==> src/rtl/down_count_pkg.sv <==
// down_count_pkg
// Shared definitions for the down-count sequencer: the sequencer state
// enumeration, default widths for count and prescale divisor, and the
// saturation limit of the terminal-count (wrap) counter.
package down_count_pkg;

    localparam int unsigned CNT_W_DEFAULT = 4;
    localparam int unsigned DIV_W_DEFAULT = 4;

    localparam logic [3:0] WRAP_MAX = 4'd15;

    typedef enum logic [1:0] {
        StIdle    = 2'd0,
        StRun     = 2'd1,
        StHold    = 2'd2,
        StExpired = 2'd3
    } state_t;

endpackage

==> src/rtl/tick_prescaler.sv <==
// tick_prescaler
// Divides enabled cycles by (div + 1): tick is high on every enabled cycle
// in which the internal count equals div, after which the count restarts.
// Ports:
//   Clk     - clock, rising edge
//   ClrN    - asynchronous active-low reset
//   enable  - advance the prescaler this cycle
//   clear   - synchronous restart to zero (wins over enable)
//   div     - divisor setting; one tick per div+1 enabled cycles
//   tick    - combinational tick strobe (only meaningful while enable=1)
module tick_prescaler #(
    parameter int unsigned DIV_W = 4
) (
    input  logic             Clk,
    input  logic             ClrN,
    input  logic             enable,
    input  logic             clear,
    input  logic [DIV_W-1:0] div,
    output logic             tick
);

    logic [DIV_W-1:0] pre_q;

    assign tick = enable && (pre_q == div);

    always_ff @(posedge Clk or negedge ClrN) begin
        if (!ClrN) begin
            pre_q <= '0;
        end else if (clear) begin
            pre_q <= '0;
        end else if (enable) begin
            pre_q <= tick ? '0 : pre_q + 1'b1;
        end
    end

endmodule

==> src/rtl/down_count_sequencer.sv <==
// down_count_sequencer
// Programmable down-counter with prescaler, pause, abort and optional
// auto-reload. A run is started from IDLE or EXPIRED; the count decrements
// once per div+1 un-paused busy cycles and a terminal tick occurs when a
// tick arrives with the count already at zero.
// Ports:
//   Clk, ClrN    - clock and asynchronous active-low reset
//   start        - begin a run (accepted only while ready)
//   load_val     - initial / reload count, latched on accepted start
//   div          - prescale setting, latched on accepted start
//   auto_reload  - reload and continue at terminal count, latched on start
//   pause        - level; freezes prescaler and count
//   abort        - synchronous cancel, highest priority
//   count        - current count value
//   ready/busy   - IDLE or EXPIRED / RUN or HOLD
//   done         - one-cycle pulse per terminal count
//   expired      - high in EXPIRED
//   wraps        - terminal counts since last accepted start, saturating
module down_count_sequencer
    import down_count_pkg::*;
#(
    parameter int unsigned CNT_W = CNT_W_DEFAULT,
    parameter int unsigned DIV_W = DIV_W_DEFAULT
) (
    input  logic             Clk,
    input  logic             ClrN,
    input  logic             start,
    input  logic [CNT_W-1:0] load_val,
    input  logic [DIV_W-1:0] div,
    input  logic             auto_reload,
    input  logic             pause,
    input  logic             abort,
    output logic [CNT_W-1:0] count,
    output logic             ready,
    output logic             busy,
    output logic             done,
    output logic             expired,
    output logic [3:0]       wraps
);

    state_t           state_q;
    logic [CNT_W-1:0] load_q;
    logic [DIV_W-1:0] div_q;
    logic             reload_q;

    logic             accept;
    logic             run_en;
    logic             tick;

    // Outputs decoded solely from the state register.
    always_comb begin
        ready   = (state_q == StIdle) || (state_q == StExpired);
        busy    = (state_q == StRun) || (state_q == StHold);
        expired = (state_q == StExpired);
    end

    assign accept = ready && start && !abort;
    // HOLD with pause released counts as an active cycle so a pause of N
    // cycles delays the run by exactly N cycles.
    assign run_en = busy && !pause && !abort;

    tick_prescaler #(
        .DIV_W (DIV_W)
    ) u_prescaler (
        .Clk    (Clk),
        .ClrN   (ClrN),
        .enable (run_en),
        .clear  (accept || abort),
        .div    (div_q),
        .tick   (tick)
    );

    always_ff @(posedge Clk or negedge ClrN) begin
        if (!ClrN) begin
            state_q  <= StIdle;
            count    <= '0;
            wraps    <= '0;
            done     <= 1'b0;
            load_q   <= '0;
            div_q    <= '0;
            reload_q <= 1'b0;
        end else begin
            done <= 1'b0;
            if (abort) begin
                state_q <= StIdle;
                count   <= '0;
            end else begin
                case (state_q)
                    StIdle, StExpired: begin
                        if (start) begin
                            state_q  <= StRun;
                            count    <= load_val;
                            wraps    <= '0;
                            load_q   <= load_val;
                            div_q    <= div;
                            reload_q <= auto_reload;
                        end
                    end
                    StRun, StHold: begin
                        if (pause) begin
                            state_q <= StHold;
                        end else begin
                            state_q <= StRun;
                            if (tick) begin
                                if (count != '0) begin
                                    count <= count - 1'b1;
                                end else begin
                                    done <= 1'b1;
                                    if (wraps != WRAP_MAX) begin
                                        wraps <= wraps + 4'd1;
                                    end
                                    if (reload_q) begin
                                        count <= load_q;
                                    end else begin
                                        state_q <= StExpired;
                                    end
                                end
                            end
                        end
                    end
                    default: begin
                        state_q <= StIdle;
                        count   <= '0;
                    end
                endcase
            end
        end
    end

endmodule

==> config.mk <==
export PLATFORM = ihp-sg13g2
export DESIGN_NAME = down_count_sequencer
export DESIGN_NICKNAME = d
export VERILOG_FILES = /design/src/rtl/down_count_pkg.sv /design/src/rtl/tick_prescaler.sv /design/src/rtl/down_count_sequencer.sv
export SDC_FILE = /design/constraint.sdc
export NUM_CORES = 1
export LEC_CHECK = 0
export BUFFER_PORTS_ARGS = -buffer_cell sg13g2_buf_1
export CORE_MARGIN = 20
export CORE_UTILIZATION = 55
export DETAILED_ROUTE_END_ITERATION = 10
export GPL_TIMING_DRIVEN = 0
export PLACE_DENSITY = 0.82
export SYNTH_ARGS = -nofsm -noshare
export SYNTH_HDL_FRONTEND = slang
export SYNTH_SLANG_ARGS = --single-unit
==> constraint.sdc <==
create_clock -name Clk -period 1.5 [get_ports Clk]
set_input_delay 0.15 -clock Clk [delete_from_list [all_inputs] [get_ports Clk]]
set_output_delay 0.15 -clock Clk [all_outputs]
set_load 0.01 [all_outputs]
# == Yosys cells after proc, flatten, opt, wreduce, memory -nomap -nowiden ==
# Cells that the tools add are included.
# totals
register_bits,24
elab_cells,72
out_inout_bits,12
inputBits,14
# classes
mux,28
eq_ne,14
n_addsub,3
bitwise_logic,1
n_reduce_logical,18
# ops
op,count
$mux 4,14
$pmux 4 s2,2
$mux 2,6
$add 4x1->4 const B,2
$ne 2x2->1 const B,4
$ne 4x4->1 const B,2
$ne 3x3->1 const B,2
$reduce_and 6->1,1
$logic_and 1x1->1,5
$mux 1,5
$eq 2x2->1 const B,2
$eq 4x4->1,1
$pmux 2 s2,1
$reduce_and 4->1,1
$reduce_bool 4->1,1
$reduce_or 2->1,2
$sub 4x1->4 const B,1
$logic_or 1x1->1,3
$ne 3x2->1 const B,1
$reduce_and 3->1,1
$eq 2x1->1 const B,1
$logic_not 1->1,2
$logic_not 2->1,1
$ne 2x1->1 const B,1
other kinds (2),2

# == Logic depth before layout (Yosys ltp) ==
# Gate-level depths: netlist (run 1).
# depth
word_depth,9
ltp_mapped,6
ltp_nobuf,6

# == Cells and area by module ==
# From an unflattened synthesis (run 1), not the netlist that was laid out.
# hier_totals
cells_unflattened,140
hier_area_um2,2360.5
# by_module_without_submodules
mod,area_per_inst_um2,instances,seq_area_each_um2,cells_per_inst
down_count_sequencer,1863.4,1,979.8,106
tick_prescaler,497.1,1,196.0,34

# == Least setup slack after synthesis (run 1) ==
# OpenSTA, ideal clock, no wires.
# synth_path
path_type,register -> register
startpoint,register state_q[0]
endpoint,register div_q[0]
path_buffers,1
period_less_slack_ns,1.087
path_stages_with_launch,6
required_ns,1.378
setup_ns,0.122
path_slack_ns,0.413
arrival_time_ns,0.965
path_cell_list,dfrbpq_1 > xnor2_1 > inv_2 > nor3_2 > buf_4 > mux2_1
# synth_via
elab_chain_len,3
word_cells_on_any_way,4
cone_classes,eq/ne: 1; reduce/logical: 3
# synth_rtl
element,line,source
"start, declared",down_count_sequencer.sv:41,state_t state_q;
"start signal, assigned",down_count_sequencer.sv:75,state_q <= StIdle;
"start signal, assigned",down_count_sequencer.sv:85,state_q <= StIdle;
"start signal, assigned",down_count_sequencer.sv:91,state_q <= StRun;
$eq 2x2->1 or $logic_not 2->1 (tied branches),down_count_sequencer.sv:88,case (state_q)
$reduce_or 2->1 *,down_count_sequencer.sv:88,
$reduce_and 3->1 (no source line) *,n/a,
"end signal, assigned",down_count_sequencer.sv:95,div_q <= div;
"end, declared",down_count_sequencer.sv:43,logic [DIV_W-1:0] div_q;
# Mark *: on every way between the ends. The rest lies on a longest branch, timed or not.
# A chain may end at the register's enable or synchronous reset.

# == Worst setup path after layout (run 1) ==
# Same ends and word-level chain as after synthesis.

==> results_dict.tcl, run 1 <==
set metrics [dict create \
    status "complete, no violations" \
    slew_viol_final 0 \
    die_h_um 106.1 \
    timing.final.hold_violations 0 \
    synth.distinct_cells 27 \
    fin_total_pwr_mw 1.548 \
    dp.cells 175 \
    arrival_ns 1.49 \
    drv_fanout 0 \
    stdcell_count 181 \
    start_kind "flip-flop" \
    cts.sinks 24 \
    drv_cap 0 \
    rrSetupSlack_ns 0.1 \
    drive_gt1_share_pct 6.630 \
    post-place-ws_ns -0.08090 \
    whs_ns 0.1072 \
    grt_max_degree 9 \
    place_area_um2 2644 \
    hp-class "in2reg" \
    worstSkewPairLatency_ns 0.20 \
    root_buffer "buf_2" \
    vias 1165 \
    placementRows 16 \
    setup_ws_ns 0.09585 \
    fin_area_um2 2698 \
    diodes 0 \
    whs_endpoint "reload_q" \
    worstSetupEndpointType "flip-flop" \
    dpl.hpwl_um 3630 \
    antenna_found_initial 0 \
    cts_buffers 5 \
    core_um2 3977 \
    ctsHoldBuffers 0 \
    cts.reportedPaths.clkPinSlew_ns 0.07 \
    wl_um 4544 \
    grt_first_pass_wirelength_um 7178 \
    finClkSkew_ns 0.006070 \
    design.die.area_um2 11260 \
    syn_area_um2 2404 \
    worstPathMaxFanout 8 \
    period_minus_slack_ns 1.404 \
    die_w_um 106.1 \
    grt_pass1_vias 1127 \
    drt_pass1_iterations 4 \
    drt-initial-drc-count 96 \
    ir_worst_vdd_uv 8574 \
    routed_via_density 6.436 \
    cts_tree "done" \
    r2r_start "state_q[0]" \
    grt.overflow.total 0 \
    num_io_pins 26 \
    start_util_pct 60.45 \
    io_buffers 25 \
    htree_levels 2 \
    ys_seq_elements 24 \
    gp_congestion 0.4889 \
    r2r_end "div_q[0]" \
    clk_path_buf_depth 2 \
    worst_hold_path.num_cells 3 \
    fin_crit_sh_pct 93.61 \
    fmax_ghz 0.7122 \
    final_core_util_pct 67.84 \
    taps 0 \
    synth_cells 142 \
    routedWlPerCell_um 25.10 \
    synth_seq_area_share_pct 48.91 \
    layout.nets 197 \
    crit_type "reg2reg" \
    min_from "auto_reload" \
    synth_top_flop_cell "dfrbpq_1" \
    power.density_nw_per_um2 573.6 \
    tns_ns 0 \
    worstPathRequired_ns 1.58 \
    synth_fp_nets 156 \
    reg2regPathDepth 7 \
    antenna_left 0 \
    final_common_cell "buf_1" \
    rsz0062_at_grt "false" \
    setup_viol 0 \
    yosysWarnings 1 \
    areaGrowthSynthToFinish_pct 12.23 \
    tightest_slew_ns 0.3614 \
    leakage_nw 92.69 \
    avgSynthCellArea_um2 16.93 \
    drc_errors 0 \
    final_cell_mix "35 x buf_1, 24 x dfrbpq_1, 13 x mux2_1, 13 x nand2_1, 13 x o21ai_1" \
    grt_usage_pct 6.034 \
    max_slew_margin_pct 85.59 \
]
[timing repair]
item	in CTS	in global routing
resized for setup	0	1
setup endpoints to repair	7	7
gates cloned	0	0
setup buffers	1	0
pin swaps	1	0
hold endpoints to repair	0	0
[metal layers]
layer | routed length (um) | GRT usage, %
Metal5 | 0 | 0
Metal4 | 169 | 0
Metal3 | 2011 | 9.118
Metal2 | 2363 | 15.91
[Yosys cell counts (all sizes together) (2+ instances only)]
library cell | number | share of area, %
dfrbpq | 24 | 49
mux2 | 13 | 9.8
nand2 | 13 | 3.9
o21ai | 13 | 4.9
nor2 | 11 | 3.3
inv | 10 | 2.3
nor3 | 8 | 3.6
a21oi | 6 | 2.3
nand3 | 6 | 2.3
a22oi | 5 | 2.3
xor2 | 5 | 3.0
and2 | 4 | 1.5
nand2b | 4 | 1.5
buf | 3 | 1.2
nand4 | 3 | 1.4
nor4 | 3 | 2.3
a221oi | 2 | 1.2
and3 | 2 | 1.1
nor2b | 2 | 0.75
or2 | 2 | 0.75
[worst max-delay path, stage by stage, from the launching register on]
cell,delay [ns]
dfrbpq_1,0.27
xnor2_1,0.16
inv_2,0.07
buf_1,0.14
nor3_2,0.16
buf_4,0.16
buf_2,0.15
mux2_1,0.19
[state kept, by name, indices dropped and copies added, names as in the netlist]
signal / cells
div_q: 4
count: 4
done: 1
load_q: 4
u_prescaler.pre_q: 4
state_q: 2
wraps: 4
reload_q: 1
[layout make-up]
cell class              instances  area [um2]
fillers                       195        1279
flip-flops and latches         24        1176
multi-input cells             105        1143
repair buffers                 34       248.6
inverters                      10       56.25
clock buffers                   5       45.36
plain buffers                   3       29.03
[where the power goes]
group | total [mW] | switching, mW | internal (mW)
Combinational | 0.304 | 0.158 | 0.145
Sequential | 1.05 | 0.0633 | 0.988
Clock | 0.193 | 0.126 | 0.0668
Total | 1.55 | 0.348 | 1.20
[how the worst max path moves through the flow]
stage                         startpoint                    to  slack (ns)  cells after the start
global placement    u_prescaler.pre_q[0]  u_prescaler.pre_q[1]        0.27                      5
finish                        state_q[0]              div_q[0]         0.1                      7
detailed placement            state_q[0]              div_q[0]       -0.08                      7
global route                  state_q[0]              div_q[0]        0.01                      7
floorplan                     state_q[0]              div_q[0]        0.41                      5
CTS                           state_q[0]              div_q[0]        0.02                      7
[cell families after synthesis]
family                    share of synthesized area [%]
AOI/OAI and AO/OA                                 11.16
DFF                                               48.91
xor gates and xnor gates                          3.623
muxes                                             9.812
buffers and inverters                             3.547
and+or+nand+nor                                   22.95
Note: power is estimated with default switching activity, not from simulation.
==> run 2: changes to the inputs <==
ABC_AREA = 1   (was default)
==> run 2 against run 1 <==
Area after synthesis is 2.1% lower. Count of clock-buffer cells in the layout stayed put. Worst hold slack better by 0.022 ns. Sequential power is 14% higher. Critical endpoint is now div_q[1]. Critical path depth is 2 higher. Clock skew hardly changed.
==> results_dict.tcl, run 2 <==
set metrics [dict create \
    taps 0 \
    synth.distinct_cells 23 \
    routedWlPerCell_um 22.32 \
    hp-class "in2reg" \
    wl_um 4219 \
    die_h_um 105.4 \
    whs_ns 0.1291 \
    crit_start "state_q[1]" \
    cts_buffers 5 \
    placementRows 16 \
    synthTopCellsByArea "dfrbpq_1 50%, nand2_1 12%, mux2_1 5.4%, o21ai_1 5.4%, xnor2_1 4.3%" \
    final_common_cell "nand2_1" \
    fmax_ghz 0.7428 \
    p_sw_share_pct 27.31 \
    antenna_left 0 \
    combPwrFrac_pct 27.3 \
    diodes 0 \
    htree_levels 2 \
    antenna_found_initial 0 \
    period_minus_slack_ns 1.346 \
    gp_congestion 0.4896 \
    yosysWarnings 1 \
    synth_seq_area_share_pct 49.96 \
    synth_cells 151 \
    root_buffer "buf_2" \
    arrival_ns 1.43 \
    layout.nets 205 \
    worstPathMaxFanout 8 \
    rrSetupSlack_ns 0.15 \
    crit_type "reg2reg" \
    drt-initial-drc-count 60 \
    grt_first_pass_wirelength_um 6868 \
    clk_path_buf_depth 2 \
    finClkSkew_ns 0.005863 \
    dpl.hpwl_um 3343 \
    crit_path_top_delay_cell "dfrbpq_1" \
    crit_path_cell_trace "xnor2_1 -> inv_2 -> buf_4 -> buf_2 -> nor2_2 -> nand2_2 -> buf_8 -> buf_2 -> mux2_1" \
    worstSkewPairLatency_ns 0.20 \
    grt_usage_pct 5.762 \
    synth_fp_nets 165 \
    drv_cap 0 \
    r2r_end "div_q[1]" \
    setup_ws_ns 0.1538 \
    tightest_slew_ns 0.2413 \
    areaGrowthSynthToFinish_pct 12.41 \
    vias 1087 \
    slew_viol_final 0 \
    synth_top_flop_cell "dfrbpq_1" \
    routed_via_density 5.751 \
    critical-path-max-stage-delay_ns 0.23 \
    seq_power_share_pct 62.4 \
    grt.overflow.total 0 \
    r2r_start "state_q[1]" \
    drive_gt1_share_pct 11.64 \
    avgSynthCellArea_um2 15.58 \
    ctsHoldBuffers 0 \
    ir_worst_vdd_uv 6341 \
    setup_viol 0 \
    critPathBufInv 5 \
    syn_area_um2 2353 \
    rsz0062_at_grt "false" \
    start_util_pct 60.05 \
    synth.most_common_cell "nand2_1" \
    intPower_mw 1.397 \
    cts_tree "done" \
    p_switching_mw 0.5248 \
    endpoint "div_q[1]" \
    drt_pass1_iterations 4 \
    grt_max_degree 9 \
    leakage_nw 93.34 \
    drv_fanout 0 \
    status "complete, no violations" \
    yosys.area.top_type "dfrbpq_1" \
    io_buffers 25 \
    drc_errors 0 \
    design.die.area_um2 11110 \
    max_slew_margin_pct 90.38 \
    grt_pass1_vias 1141 \
    worstPathRequired_ns 1.58 \
    fin_crit_sh_pct 89.75 \
    worstSetupEndpointType "flip-flop" \
    synth.top_cells.by_count "40 x nand2_1, 24 x dfrbpq_1, 14 x o21ai_1" \
    final_cell_mix "40 x nand2_1, 29 x buf_1, 24 x dfrbpq_1, 14 x o21ai_1, 12 x inv_1" \
    cts.reportedPaths.clkPinSlew_ns 0.07 \
    crit_cells 9 \
    synth_top_area_share_pct 49.96 \
    post-place-ws_ns -0.1317 \
    core_um2 3919 \
    fin_total_pwr_mw 1.922 \
    crit_family "buffers and inverters" \
    start_kind "flip-flop" \
    clockPowerShare_pct 10.3 \
    power.density_nw_per_um2 726.6 \
    ys_seq_elements 24 \
    cts.sinks 24 \
    num_io_pins 26 \
    die_w_um 105.4 \
    timing.final.hold_violations 0 \
    reg2regPathDepth 9 \
    crit_top_cell "buf_2" \
]
[run 2: cell count changes after synthesis, sizes merged, moves of 4 or more]
cell	change
nor3	-5
mux2	-6
xor2	-4
xnor2	+6
nand2	+33
[run 2: layout make-up]
cell class                      instances  area, um2
Buffer                                  3      47.17
Timing Repair Buffer                   33      246.8
Fill cell                             191       1274
Clock buffer                            5      45.36
Multi-Input combinational cell        111       1058
Inverter                               13      72.58
Sequential cell                        24       1176
[run 2: power by group through the flow]
stage                     registers (mW)  clock network, mW  logic, mW
after floorplan                     1.21                  0      0.357
after global placement              1.21                  0      0.489
after detailed placement            1.22                  0      0.518
after CTS                           1.20              0.203      0.526
after global routing                1.21              0.222      0.592
final                               1.20              0.198      0.525
[run 2: how the worst min path moves through the flow]
| stage | cells after the start | start | end |
|---|---|---|---|
| floorplan | 0 | ClrN | count[0] |
| global placement | 2 | wraps[2] | wraps[2] |
| detailed placement | 2 | load_q[2] | load_q[2] |
| CTS | 2 | div[0] | div_q[0] |
| global route | 2 | div[2] | div_q[2] |
| finish | 3 | auto_reload | reload_q |
[run 2: cells by family after synthesis]
logic type                Yosys count  synth area share (%)
DFF                                24                 49.96
AOI/OAI and AO/OA                  24                 9.558
muxes                               7                 5.397
xor gates and xnor gates            8                 4.935
buffers and inverters              16                 5.089
and+or+nand+nor                    72                 25.06
[run 2: stage by stage]
stage | setup TNS (ns) | instance area [um2] | cells | util [%]
4_1_cts | 0 | 2638 | 189 | 67.31
3_3_place_gp | 0 | 2535 | 176 | 64.68
6_report | 0 | 2645 | 189 | 67.50
2_1_floorplan | 0 | 2353 | 151 | -
5_1_grt | 0 | 2645 | 189 | 67.50
3_5_place_dp | -0.6967 | 2586 | 183 | 65.97
[run 2: worst reg2reg max path, stage delays in order, from the launching register on]
cell	delay, ns
dfrbpq_1	0.23
xnor2_1	0.17
inv_2	0.06
buf_4	0.08
buf_2	0.12
nor2_2	0.11
nand2_2	0.09
buf_8	0.10
buf_2	0.12
mux2_1	0.15
[run 2: metal layers]
layer	vias up	global-route usage, %	wire (um)
Metal4	0	0.1791	75
Metal3	20	9.163	1858
Metal2	481	14.41	2285
Metal5	-	0	0
Metal1	586	-	-
[run 2: timing repair]
| item | in CTS | in global routing |
|---|---|---|
| resized for setup | 0 | 4 |
| pin swaps | 1 | 1 |
| endpoints found under the setup margin | 6 | 11 |
| setup buffers | 1 | 0 |
